[src/rtl/pc_ctrl_pkg.sv]
// ---------------------------------------------------------------------------
// pc_ctrl_pkg: definitions shared by the program-counter controller.
//   state_t / ST_*   : controller state encoding (RUN and the two vector-load
//                      states)
//   pc_sel_t / SEL_* : encodings of pc_in_sel for a redirect
//                      (pc_src = 1)
//   is_vec_state()   : true in either vector-load state
// ---------------------------------------------------------------------------
package pc_ctrl_pkg;

  typedef logic [1:0] state_t;

  localparam state_t ST_RUN     = 2'd0;
  localparam state_t ST_VEC_RST = 2'd1;
  localparam state_t ST_VEC_INT = 2'd2;

  typedef logic [1:0] pc_sel_t;

  localparam pc_sel_t SEL_INT    = 2'b00;
  localparam pc_sel_t SEL_STACK  = 2'b01;
  localparam pc_sel_t SEL_BRANCH = 2'b10;
  localparam pc_sel_t SEL_RESET  = 2'b11;

  function automatic logic is_vec_state(input state_t s);
    return (s == ST_VEC_RST) || (s == ST_VEC_INT);
  endfunction

endpackage

[src/rtl/pc_next_mux.sv]
// ---------------------------------------------------------------------------
// pc_next_mux: combinational selection of the next program counter. It
// assumes the cycle is not stalled. The controller applies stall itself.
//   state       : current controller state
//   pc_src      : 0 = sequential, 1 = redirect selected by pc_in_sel
//   pc_in_sel   : redirect source
//   int_pend    : an external interrupt is waiting
//   pc          : current PC
//   pc_plus_1   : pc + 1, wrapping
//   stack_addr  : return target
//   branch_addr : branch or jump target
//   mem_data    : vector contents read at vec_addr
//   pc_next     : PC value for the next unstalled cycle
// ---------------------------------------------------------------------------
module pc_next_mux
  import pc_ctrl_pkg::*;
#(
  parameter int ADDR_W = 8
) (
  input  state_t            state,
  input  logic              pc_src,
  input  pc_sel_t           pc_in_sel,
  input  logic              int_pend,
  input  logic [ADDR_W-1:0] pc,
  input  logic [ADDR_W-1:0] pc_plus_1,
  input  logic [ADDR_W-1:0] stack_addr,
  input  logic [ADDR_W-1:0] branch_addr,
  input  logic [ADDR_W-1:0] mem_data,
  output logic [ADDR_W-1:0] pc_next
);

  always_comb begin
    // NOTE: default first so every path assigns pc_next and no latch is inferred.
    pc_next = pc;
    unique case (state)
      ST_VEC_RST,
      ST_VEC_INT: pc_next = mem_data;
      ST_RUN: begin
        if (pc_src) begin
          // A soft reset or a software interrupt leaves the PC alone.
          // The vector state loads it on the following cycle.
          if (pc_in_sel == SEL_STACK)       pc_next = stack_addr;
          else if (pc_in_sel == SEL_BRANCH) pc_next = branch_addr;
        end else if (!int_pend) begin
          pc_next = pc_plus_1;
        end
      end
      default: pc_next = pc;
    endcase
  end

endmodule

[src/rtl/pc_ctrl.sv]
// ---------------------------------------------------------------------------
// pc_ctrl: program-counter register and the controller around it. It handles
// reset and interrupt vector loads, redirects, and a single pending external
// interrupt.
//   clk, rst      : rising-edge clock, asynchronous active-high reset
//   stall         : hold PC, state, ret_addr and the vector access
//   pc_src        : 0 = sequential, 1 = redirect selected by pc_in_sel
//   pc_in_sel     : 00 sw interrupt, 01 stack, 10 branch, 11 soft reset
//   stack_addr    : return target (RET/RTI)
//   branch_addr   : branch or jump target
//   int_req       : external interrupt request, sampled every cycle
//   mem_data      : combinational read data at vec_addr
//   pc            : current PC (registered)
//   pc_plus_1     : pc + 1, wrapping
//   vec_rd        : high while in a vector-load state
//   vec_addr      : vector address being read, 0 otherwise
//   int_taken     : pulse on the cycle that commits RUN -> VEC_INT
//   ret_addr      : PC to push when an interrupt is taken (registered)
// ---------------------------------------------------------------------------
module pc_ctrl
  import pc_ctrl_pkg::*;
#(
  parameter int          ADDR_W    = 8,
  parameter int unsigned RESET_VEC = 0,
  parameter int unsigned INT_VEC   = 1
) (
  input  logic              clk,
  input  logic              rst,
  input  logic              stall,
  input  logic              pc_src,
  input  logic [1:0]        pc_in_sel,
  input  logic [ADDR_W-1:0] stack_addr,
  input  logic [ADDR_W-1:0] branch_addr,
  input  logic              int_req,
  input  logic [ADDR_W-1:0] mem_data,
  output logic [ADDR_W-1:0] pc,
  output logic [ADDR_W-1:0] pc_plus_1,
  output logic              vec_rd,
  output logic [ADDR_W-1:0] vec_addr,
  output logic              int_taken,
  output logic [ADDR_W-1:0] ret_addr
);

  localparam logic [ADDR_W-1:0] RESET_ADDR = ADDR_W'(RESET_VEC);
  localparam logic [ADDR_W-1:0] INT_ADDR   = ADDR_W'(INT_VEC);

  state_t            state_q, state_d;
  logic [ADDR_W-1:0] pc_q, pc_d, pc_next;
  logic [ADDR_W-1:0] ret_addr_q, ret_addr_d;
  logic              int_pend_q, int_pend_d;
  logic              int_taken_d;
  logic              pend_clr;

  assign pc_plus_1 = pc_q + ADDR_W'(1);

  pc_next_mux #(.ADDR_W(ADDR_W)) u_pc_next_mux (
    .state       (state_q),
    .pc_src      (pc_src),
    .pc_in_sel   (pc_in_sel),
    .int_pend    (int_pend_q),
    .pc          (pc_q),
    .pc_plus_1   (pc_plus_1),
    .stack_addr  (stack_addr),
    .branch_addr (branch_addr),
    .mem_data    (mem_data),
    .pc_next     (pc_next)
  );

  always_comb begin
    state_d     = state_q;
    ret_addr_d  = ret_addr_q;
    int_taken_d = 1'b0;
    pend_clr    = 1'b0;
    pc_d        = stall ? pc_q : pc_next;
    if (!stall) begin
      unique case (state_q)
        ST_VEC_RST: state_d = ST_RUN;
        ST_VEC_INT: begin
          state_d  = ST_RUN;
          pend_clr = 1'b1;
        end
        ST_RUN: begin
          if (pc_src) begin
            // A redirect wins over a pending interrupt. The request
            // stays pending until a later sequential cycle.
            if (pc_in_sel == SEL_RESET) begin
              state_d = ST_VEC_RST;
            end else if (pc_in_sel == SEL_INT) begin
              state_d     = ST_VEC_INT;
              int_taken_d = 1'b1;
              ret_addr_d  = pc_plus_1;
            end
          end else if (int_pend_q) begin
            // The instruction at pc has not executed yet, so it is the
            // return point.
            state_d     = ST_VEC_INT;
            int_taken_d = 1'b1;
            ret_addr_d  = pc_q;
          end
        end
        default: state_d = ST_VEC_RST;  // recover from the unused encoding
      endcase
    end
    // A new request wins over the clear in the same cycle.
    int_pend_d = int_req | (int_pend_q & ~pend_clr);
  end

  // NOTE: sequential state uses non-blocking assignments only, so every flop
  // samples values from before the clock edge.
  always_ff @(posedge clk or posedge rst) begin
    if (rst) begin
      state_q    <= ST_VEC_RST;
      pc_q       <= '0;
      ret_addr_q <= '0;
      int_pend_q <= 1'b0;
    end else begin
      state_q    <= state_d;
      pc_q       <= pc_d;
      ret_addr_q <= ret_addr_d;
      int_pend_q <= int_pend_d;
    end
  end

  always_comb begin
    vec_addr = '0;
    if (state_q == ST_VEC_RST)      vec_addr = RESET_ADDR;
    else if (state_q == ST_VEC_INT) vec_addr = INT_ADDR;
  end

  assign vec_rd    = is_vec_state(state_q);
  assign int_taken = int_taken_d;
  assign pc        = pc_q;
  assign ret_addr  = ret_addr_q;

endmodule

[config.mk]
export PLATFORM = ihp-sg13g2
export DESIGN_NAME = pc_ctrl
export DESIGN_NICKNAME = d
export VERILOG_FILES = /design/src/rtl/pc_ctrl_pkg.sv /design/src/rtl/pc_next_mux.sv /design/src/rtl/pc_ctrl.sv
export SDC_FILE = /design/constraint.sdc
export NUM_CORES = 1
export LEC_CHECK = 0
export BUFFER_PORTS_ARGS = -buffer_cell sg13g2_buf_2
export CORE_MARGIN = 25
export CORE_UTILIZATION = 54
export DETAILED_ROUTE_END_ITERATION = 8
export PLACE_DENSITY = 0.88
export SLEW_MARGIN = 10
export SYNTH_ARGS = -nofsm -noshare
export SYNTH_HDL_FRONTEND = slang
export SYNTH_SLANG_ARGS = --single-unit
[constraint.sdc]
create_clock -name clk -period 1.6 [get_ports clk]
set_input_delay 0.24 -clock clk [delete_from_list [all_inputs] [get_ports clk]]
set_output_delay 0.24 -clock clk [all_outputs]
set_load 0.1 [all_outputs]
After elaboration in Yosys (flattened, before gate mapping)
Cells that the tools add are included. Widths: inputs -> output; s select.

Memories kept: 0. Output and inout bits: 34. Bits in writable memories: 0. Word-level logic and storage cells: 53. ROM bits: 0. Bits in registers: 19. Latch bits: 0.

Divide/modulo/power cells: 0. Mux-type cells: 24. Equality and inequality tests: 11. Bitwise operators: 4. Order comparisons: 0. Reduce and logical (&&, ||, !) cells: 9. Multipliers: 0. Shifts and indexed selects: 0. $add $sub $neg: 1.

Operators by type and width (count): $mux 8 (8); $pmux 8 s2 (1); $mux 1 (10); $add 8x1->8 const B (1); $mux 2 (4); $eq 2x2->1 const B (3); $ne 3x3->1 const B (2); $reduce_and 5->1 (1); $eq 2x1->1 const B (2); $logic_not 2->1 (2); $ne 4x2->1 const B (1); $ne 4x4->1 const B (1); $pmux 2 s2 (1); $reduce_and 4->1 (1); $reduce_bool 2->1 (2); $reduce_and 3->1 (1); $ne 2x1->1 const B (1); $ne 2x2->1 const B (1); $not 1->1 (2); $reduce_or 2->1 (1); $and 1x1->1 (1); $logic_or 1x1->1 (1); $or 1x1->1 (1).

Logic depth before layout (Yosys ltp)
Gate-level depths: netlist (run 1).

Depth in word-level cells: 6. Depth in mapped cells: 8.

Hierarchy
From an unflattened synthesis (run 1), not the netlist that was laid out.

Cell total of the unflattened synthesis: 179. Area, all modules: 3044.3 µm².

Modules (own cells, without submodules): pc_ctrl (cells an instance 94, sequential area each 930.8 µm², area each 1908.7 µm², instances 1); pc_next_mux (cells an instance 85, sequential area each 0.0 µm², area each 1135.5 µm², instances 1).

Worst setup path after synthesis (run 1)
OpenSTA, ideal clock, no wires.

Path kind: register to register. Start: register pc_q[2] (netlist: pc[2]). End: register pc_q[7] (netlist: pc[7]). Stages on the path, launching flop included: 6. Arrival time: 1.854 ns. Setup slack: -0.386 ns. Clock period less this slack: 1.986 ns. Path through: dfrbpq_1 > nand3_1 > nor2_1 > xnor2_1 > o21ai_1 > a22oi_1.

Word-level cells in the longest chain between the ends: 4.

Ends and longest elaborated chain: start: declaration (RTL line pc_ctrl.sv:48) `logic [ADDR_W-1:0] pc_q, pc_d, pc_next;`; start signal: assignment (RTL line pc_ctrl.sv:118) `pc_q <= pc_d;`; $add 8x1->8 (RTL line pc_ctrl.sv:54) `assign pc_plus_1 = pc_q + ADDR_W'(1);`; named net pc_plus_1[7] (RTL line pc_ctrl.sv:37) `output logic [ADDR_W-1:0] pc_plus_1,`; $mux 8 (RTL line pc_next_mux.sv:44) `end else if (!int_pend) begin`; $mux 8 (RTL line pc_next_mux.sv:39) `if (pc_src) begin`; $pmux 8 s2 (RTL line pc_next_mux.sv:35) `unique case (state)`.

The timed path passes the listed nets, and every way through them passes these cells. The select of a mux whose other input is x is not followed. A chain may end at the register's enable or synchronous reset.

Final worst setup path (run 1)
Start: register pc_q[3] (netlist: pc[3]). End: output pc_plus_1[4].

Word-level cells in the longest chain between the ends: 1.

Ends and longest elaborated chain (RTL line): $add 8x1->8 (pc_ctrl.sv:54); end: declaration (pc_ctrl.sv:37).

Every way passes these cells.

==> flow_summary_export.csv, run 1 <==
group,metric,value,unit
run_status,status,"complete, no violations",
timing,hold_viol,0,
worst_setup_path,r2r_cells,6,
logic_synthesis,synth_top_area_cell,"dfrbpq_1",
worst_setup_path,crit_path_max_fanout,7,
logic_synthesis,synth_common_cells,"dfrbpq_1, mux2_1, inv_1",
worst_setup_path,path_class,"reg -> out",
placed_design,dpl-instance-area,3020,sq um
logic_synthesis,ys_top_cells_by_area,"dfrbpq_1, mux2_1, xnor2_1",
logic_synthesis,synth_cells,166,
timing,drv_fanout,0,
routing,dr.pass1.iters,4,
timing,max_freq,694,MHz
clocking,cts_tree,"done",
clocking,clock_sinks,19,
timing,finalCritPeriodShare,90.1,%
clocking,clkTransAtPathRegs,60,ps
logic_synthesis,ys_warn_count,1,
floorplanning,initial_core_util,57.8,%
floorplanning,fp.dieH,118,microns
routing,drtAntennaViolNets,0,
timing,drv_slew,0,
cells_and_area,drive_gt1_share,31.1,%
clocking,cts_resized,0,
placed_design,gp_congestion,0.539,
routing,drtIter0Drc,173,
routing,wl,6.10,mm
clocking,cts_made_buffers,5,
power_and_ir_drop,p_leak,95.9,nW
routing,vias,1308,
timing,skew,11.5,ps
floorplanning,nWellTaps,0,
global_routing,grt.busiest_layer,"Metal2",
clocking,h-tree-depth,2,
timing,worstMarginPinSlew,287,ps
placed_design,hpwlAfterDp,5.22,mm
timing,rsz0062_at_grt,"no",
cells_and_area,fin_area,3110,sq um
timing,max-slew-margin-rel,88.5,%
floorplanning,core-area,4320,sq um
hold_path,hp-class,"in -> reg",
global_routing,grt.metal3_usage,9.79,%
timing,layout_min_cycle_time,1440,ps
logic_synthesis,yosysMostFrequentCell,"dfrbpq_1",
clocking,clk_path_buf_depth,2,
cells_and_area,antennaDiodeCount,0,
cells_and_area,layout.nets,265,
global_routing,overflow,0,
clocking,root_buffer,"buf_2",
logic_synthesis,ys_ff_latch,19,
placed_design,portBuffers,57,
global_routing,first_global_vias,1365,
timing,holdWs,192,ps
global_routing,metal2_usage,15.2,%
power_and_ir_drop,fin_total_pwr,3.55,mW
worst_setup_path,end_kind,"output pin",
logic_synthesis,yosys.cell_types.count,28,
routing,wl_per_cell,25.9,microns
hold_path,hold_path_depth,2,
timing,finalSetupViolations,0,
logic_synthesis,synth_top_area_share,37.3,%
logic_synthesis,syn_area,2500,sq um
worst_setup_path,ff2ff_setup_slack,380,ps
global_routing,grt.total_usage,6.10,%
worst_setup_path,start_kind,"flop",
placed_design,post-place-ws,304,ps
global_routing,antenna_found_initial,0,
worst_setup_path,required,1360,ps
power_and_ir_drop,p_per_area,1140,nW/um^2
logic_synthesis,synth_ff_type,"dfrbpq_1",
cells_and_area,syn2layout_area_growth,24.5,%
floorplanning,die_w,118,microns
logic_synthesis,syn_avg_cell_area,15.0,sq um
floorplanning,pin_count,65,
clocking,clock_latency,200,ps
global_routing,use_metal4,0,%
floorplanning,rows,17,
logic_synthesis,synth_seq_area_share,37.3,%
flow_run,cap_violations,0,
timing,setup_slack,159,ps
floorplanning,dieArea,13900,sq um
global_routing,grt_pass1_wl,9.16,mm
global_routing,grt_max_degree,9,
timing,finalSetupTns,0,ps
power_and_ir_drop,ir_drop,21200,uV
worst_setup_path,arrival,1200,ps
routing,drc,0,
routing,vias_per_cell,5.57,
-- power breakdown --
group | switching (mW) | internal, mW | total (mW)
registers | 0.118 | 0.936 | 1.05
logic | 1.77 | 0.540 | 2.31
clock network | 0.105 | 0.0779 | 0.183
total | 2.00 | 1.55 | 3.55
-- repair_timing --
action,CTS,global route
setup buffers,0,2
setup endpoints to repair,0,2
hold buffers,0,0
hold endpoints to repair,0,0
-- metal layers --
metal | up-vias | wire length (microns)
Metal1 | 697 | -
Metal2 | 579 | 3220
Metal3 | 32 | 2740
Metal4 | 0 | 133
Metal5 | - | 0
-- flip-flops by register name, indices dropped and copies added, names as in the netlist --
signal	cells
int_pend_q	1
state_q	2
ret_addr	8
pc	8
-- cells in the final DEF, fill, tap and decap left out, types with 2 or more instances in the layout --
cell | Yosys | routed
buf_2 | 5 | 61
mux2_1 | 18 | 18
buf_1 | 9 | 17
inv_1 | 15 | 16
xnor2_1 | 14 | 14
a21oi_1 | 13 | 13
nand2_1 | 12 | 12
dfrbpq_1 | 19 | 12
nor2_1 | 8 | 8
nand3_1 | 8 | 8
or2_1 | 7 | 7
tielo | 1 | 7
dfrbpq_2 | 0 | 7
a22oi_1 | 6 | 6
o21ai_1 | 4 | 4
nor2b_1 | 3 | 3
nand2b_1 | 3 | 3
a221oi_1 | 3 | 3
nor3_1 | 3 | 3
nand4_1 | 2 | 2
nor4_1 | 2 | 2
xor2_1 | 2 | 2
-- critical path, cell delays in order (launching register included) --
cell and delay (ps):
dfrbpq_2 210, buf_1 170, nand4_1 200, xnor2_1 170, buf_2 260
-- metrics by stage --
| stage | util, % | instances |
|---|---|---|
| after floorplan | - | 172 |
| after CTS | 71.5 | 233 |
| final | 72.0 | 235 |
| after detailed placement | 70.0 | 225 |
| after global routing | 72.0 | 235 |
| after global placement | 70.0 | 225 |
-- final cells by class --
cell class,instances,area [sq um]
flip-flops and latches,19,943
inverters,15,81.6
tie cells,7,50.8
fillers,213,1210
repair buffers,73,677
clock inverters,1,5.44
clock buffers,7,59.9
multi-input cells,113,1290
-- worst paths after layout --
check | start | endpoint
min in group asynchronous | rst | ret_addr[3]
max | pc[3] | pc_plus_1[4]
max in group asynchronous | rst | pc[5]
min | int_req | int_pend_q
max reg2reg | state_q[1] | pc[7]
min reg2reg | int_pend_q | int_pend_q
-- cells by family (layout without fill, tap and decap cells) --
logic type | Yosys count | count (layout) | share of synthesized area [%]
other | 1 | 7 | 0.291
buffers and inverters | 33 | 96 | 10.8
muxes | 18 | 18 | 13.1
xor gates and xnor gates | 16 | 16 | 9.30
DFF | 19 | 19 | 37.3
and+or+nand+nor | 52 | 52 | 18.2
AOI/OAI and AO/OA | 27 | 27 | 11.0
(Power assumes the default switching activity.)
==> run 2, diff against run 1 <==
==> constraint.sdc (replaced) <==
create_clock -name clk -period 1.6 [get_ports clk]
set_input_delay 0.24 -clock clk [delete_from_list [all_inputs] [get_ports clk]]
set_output_delay 0.24 -clock clk [all_outputs]
set_load 0.05 [all_outputs]
==> run 2 against run 1 <==
Compared with the run above: clock power down 8%; clock skew fell by 1.5 ps; total power fell by 21%.
==> flow_summary_export.csv, run 2 (synthesized netlist as in run 1, its figures left out) <==
group,metric,value,unit
run_status,status,"complete, no violations",
cells_and_area,antennaDiodeCount,0,
power_and_ir_drop,p_comb_share,57.0,%
global_routing,grt_max_degree,9,
floorplanning,die_w,118,microns
cells_and_area,fin_area,3060,sq um
timing,max-slew-margin-rel,85.5,%
routing,vias,1305,
floorplanning,pin_count,65,
clocking,cts_tree,"done",
routing,wl,6.00,mm
timing,max_freq,735,MHz
timing,drv_fanout,0,
clocking,postCtsHoldBufs,0,
timing,worstMarginPinSlew,365,ps
cells_and_area,layout.nets,267,
timing,layout_min_cycle_time,1360,ps
clocking,root_buffer,"buf_2",
global_routing,grt.metal3_usage,9.41,%
clocking,h-tree-depth,2,
power_and_ir_drop,swShare,46.3,%
placed_design,gp_congestion,0.559,
power_and_ir_drop,p_clk_share,6.0,%
global_routing,grt.busiest_layer,"Metal2",
routing,drc,0,
floorplanning,core-area,4320,sq um
timing,finalSetupTns,0,ps
floorplanning,rows,17,
hold_path,hold_path_depth,2,
clocking,cts_made_buffers,5,
clocking,clk_path_buf_depth,2,
global_routing,grt.total_usage,5.88,%
timing,finalCritPeriodShare,85.1,%
floorplanning,initial_core_util,57.8,%
floorplanning,dieArea,13900,sq um
placed_design,dpl-instance-area,2980,sq um
floorplanning,fp.dieH,118,microns
worst_setup_path,ff2ff_setup_slack,330,ps
clocking,clock_latency,200,ps
power_and_ir_drop,p_int,1.51,mW
power_and_ir_drop,p_per_area,922,nW/um^2
worst_setup_path,r2r_cells,6,
worst_setup_path,crit_chain,"nand3_1, buf_4, nor3_2, xnor2_1, buf_2",
global_routing,antenna_found_initial,0,
global_routing,use_metal4,0.235,%
global_routing,grt_pass1_wl,8.91,mm
cells_and_area,layout_common_cells,"buf_2, dfrbpq_1, mux2_1",
global_routing,metal2_usage,14.5,%
cells_and_area,drive_gt1_share,28.1,%
routing,dr.pass1.iters,4,
placed_design,portBuffers,57,
power_and_ir_drop,p_seq_share,37.1,%
timing,drv_slew,0,
placed_design,hpwlAfterDp,5.05,mm
global_routing,first_global_vias,1360,
routing,wl_per_cell,25.5,microns
worst_setup_path,end_kind,"output pin",
worst_setup_path,worst_path_max_delay_cell,"dfrbpq_1",
power_and_ir_drop,p_sw,1.31,mW
timing,rsz0062_at_grt,"no",
clocking,clock_sinks,19,
power_and_ir_drop,p_leak,94.9,nW
flow_run,cap_violations,0,
routing,drtIter0Drc,96,
worst_setup_path,required,1360,ps
global_routing,overflow,0,
cells_and_area,fin_util,70.8,%
timing,setup_slack,239,ps
cells_and_area,layout_commonest_cell,"buf_2",
cells_and_area,syn2layout_area_growth,22.5,%
clocking,cts_resized,0,
floorplanning,nWellTaps,0,
timing,hold_viol,0,
worst_setup_path,start_kind,"flop",
timing,finalSetupViolations,0,
routing,vias_per_cell,5.55,
routing,drtAntennaViolNets,0,
cells_and_area,fillers,225,
hold_path,hp-class,"in -> reg",
worst_setup_path,arrival,1120,ps
clocking,postCtsSetupBuffers,0,
placed_design,post-place-ws,280,ps
timing,skew,10.0,ps
worst_setup_path,slowest_delay,270,ps
worst_setup_path,crit_path_max_fanout,7,
power_and_ir_drop,ir_drop,7200,uV
worst_setup_path,path_class,"reg -> out",
clocking,clkTransAtPathRegs,60,ps
run 2: cell types whose count changed in the layout (fill, tap and decap cells not counted):
cell	before	now
buf_16	1	0
dfrbpq_2	7	0
buf_2	61	62
dfrbpq_1	12	19
run 2: area by class of cell:
type	count	area [sq um]	share of cell area, %
tie	7	50.8	1.66
timing repair buffer	75	655	21.4
multi-input combinational	113	1290	42.2
clock buffer	5	45.4	1.48
inverter	15	81.6	2.67
sequential	19	931	30.4
clock inverter	1	5.44	0.178
run 2: routing by layer:
layer / share of wire (%) / up-vias / wire length, microns
Metal1: - / 698 / -
Metal2: 53 / 579 / 3200
Metal3: 44 / 28 / 2640
Metal4: 2.8 / 0 / 168
Metal5: 0 / - / 0
run 2: worst paths after layout:
kind,to,startpoint
worst min-delay path,int_pend_q,int_req
max in group asynchronous,pc[2],rst
min in group asynchronous,ret_addr[6],rst
worst max-delay path,pc_plus_1[6],pc[2]
worst min register to register,int_pend_q,int_pend_q
worst max register to register,pc[0],state_q[1]
run 2: critical path: cells and delay by family (launching register included):
family / cells / cell delay, ps
and+or+nand+nor: 2 / 260
DFF: 1 / 270
xor gates and xnor gates: 1 / 130
buffers and inverters: 2 / 270
run 2: through the flow:
| stage | hold slack (ps) | power, mW | std cells |
|---|---|---|---|
| floorplan | 289 | 2.24 | 172 |
| global placement | 303 | 2.63 | 226 |
| detailed placement | 304 | 2.65 | 226 |
| CTS | 198 | 2.82 | 232 |
| global route | 186 | 2.98 | 235 |
| finish | 199 | 2.82 | 235 |
run 2: power groups by stage:
| stage | sequential (mW) | clock (mW) | combinational, mW |
|---|---|---|---|
| floorplan | 1.34 | 0 | 0.903 |
| global placement | 1.05 | 0 | 1.58 |
| detailed placement | 1.06 | 0 | 1.59 |
| CTS | 1.05 | 0.168 | 1.60 |
| global route | 1.07 | 0.189 | 1.72 |
| finish | 1.05 | 0.168 | 1.61 |
==> run 3, diff against run 2 <==
ABC_CLOCK_PERIOD_IN_PS = 1180   (was unset)
CORE_UTILIZATION = 45   (was 54)
PLACE_DENSITY = 0.78   (was 0.88)
clock period = 1.18 ns   (was 1.6 ns; I/O delays follow)
==> run 3 against run 2 <==
Compared with the run above: the run now ends with setup timing unresolved; clock power rose by 97%; via count increased by 6.4%; worst setup slack got worse by 260 ps; largest power group unchanged.
==> flow_summary_export.csv, run 3 (synthesized netlist as in run 1, its figures left out) <==
group,metric,value,unit
routing,wl_metal3,2.94,mm
worst_setup_path,required,1000,ps
power_and_ir_drop,p_per_area,1280,nW/um^2
clocking,clkTransAtPathRegs,50,ps
run_status,violations,"setup timing",
timing,finalCritPeriodShare,102,%
global_routing,grt.total_usage,5.47,%
timing,drv_fanout,0,
placed_design,gp_congestion,0.554,
routing,wl_metal2,3.23,mm
routing,highest_layer,"Metal4",
power_and_ir_drop,ir_drop,16600,uV
cells_and_area,layout_common_cells,"buf_2, buf_1, mux2_1",
clocking,h-tree-depth,2,
timing,setup_slack,-17.8,ps
hold_path,hold_start,"int_req",
floorplanning,nWellTaps,0,
hold_path,hp-class,"in -> reg",
global_routing,grt_max_degree,9,
cells_and_area,layout_commonest_cell,"buf_2",
routing,vias_per_cell,5.28,
worst_setup_path,reg2reg_from,"pc[0]",
timing,skew,10.6,ps
clocking,cts_tree,"done",
cells_and_area,fillers,280,
clocking,clock_sinks,19,
placed_design,post-place-ws,55.2,ps
routing,wl,6.32,mm
cells_and_area,multi_input_area,1300,sq um
routing,drtIter0Drc,56,
worst_setup_path,path_class,"reg -> out",
clocking,clk_path_buf_depth,2,
clocking,clock_latency,190,ps
cells_and_area,fin_area,3470,sq um
clocking,root_buffer,"buf_4",
timing,finalSetupTns,-20.7,ps
floorplanning,rows,19,
placed_design,portBuffers,57,
worst_setup_path,startpoint,"pc[0]",
clocking,postCtsHoldBufs,0,
routing,vias,1388,
flow_run,cap_violations,0,
routing,wl_per_cell,24.0,microns
floorplanning,fp.dieH,124,microns
cells_and_area,antennaDiodeCount,0,
power_and_ir_drop,p_leak,140,nW
cells_and_area,register_area,945,sq um
timing,max-slew-margin-rel,90.0,%
worst_setup_path,end_kind,"output pin",
cells_and_area,syn2layout_area_growth,39.0,%
global_routing,overflow,0,
timing,rsz0062_at_grt,"yes",
run_status,status,"complete, but fails checks",
global_routing,first_global_vias,1403,
placed_design,hpwlAfterDp,4.99,mm
worst_setup_path,start_kind,"flop",
worst_setup_path,crit_path_max_fanout,5,
timing,finalSetupViolations,2,
timing,worstMarginPinSlew,251,ps
floorplanning,core-area,5310,sq um
floorplanning,pin_count,65,
global_routing,grt_pass1_wl,9.29,mm
worst_setup_path,arrival,1020,ps
timing,hold_viol,0,
cells_and_area,layout.nets,293,
cells_and_area,drive_gt1_share,31.9,%
global_routing,antenna_found_initial,0,
floorplanning,dieArea,15500,sq um
floorplanning,die_w,124,microns
timing,max_freq,835,MHz
timing,layout_min_cycle_time,1200,ps
routing,wl_metal4,152,microns
routing,drtAntennaViolNets,0,
floorplanning,initial_core_util,47.0,%
clocking,cts_made_buffers,5,
timing,drv_slew,0,
routing,dr.pass1.iters,4,
routing,drc,0,
placed_design,dpl-instance-area,3030,sq um
-- run 3: metal layers --
| metal | GRT usage (%) | vias up |
|---|---|---|
| Metal1 | - | 752 |
| Metal2 | 13.0 | 608 |
| Metal3 | 9.25 | 28 |
| Metal4 | 0 | 0 |
| Metal5 | 0 | - |
-- run 3: final cells by class --
| type | count | area share [%] |
|---|---|---|
| Tie cell | 7 | 1.46 |
| Inverter | 15 | 2.41 |
| Timing Repair Buffer | 101 | 28.6 |
| Clock inverter | 1 | 0.157 |
| Multi-Input combinational cell | 113 | 37.6 |
| Clock buffer | 7 | 2.51 |
| Sequential cell | 19 | 27.2 |
-- run 3: stage by stage --
step	util, %	cells	hold slack (ps)	power [mW]
global placement	57.1	230	305	3.61
floorplan	-	172	271	3.08
CTS	60.8	244	150	4.10
finish	65.3	263	154	4.46
global route	65.3	263	141	4.72
detailed placement	57.1	230	311	3.64
-- run 3: report_power, final --
| part | switching (mW) | total [mW] | internal (mW) |
|---|---|---|---|
| logic | 1.59 | 2.70 | 1.10 |
| clock network | 0.154 | 0.331 | 0.177 |
| registers | 0.151 | 1.43 | 1.27 |
| total | 1.90 | 4.46 | 2.56 |
-- run 3: repair_timing --
action	4_1_cts	5_1_grt
pin swaps	5	13
resized for setup	11	18
setup buffers	6	19
setup endpoints to repair	6	7
-- run 3: critical path, cell delays in order, from the launching register on --
cell      delay (ps)
dfrbpq_2         220
nand3_1          110
buf_2            130
nor2_2            70
xnor2_1          170
buf_8            140
-- run 3: worst paths after layout --
path                                end  slack, ps  cells past startpoint
min in group asynchronous         pc[6]        260                      2
max reg2reg                       pc[5]         40                      8
min reg2reg                 ret_addr[7]        320                      1
max in group asynchronous    int_pend_q        610                      3
min                          int_pend_q        150                      2
max                        pc_plus_1[7]        -20                      5
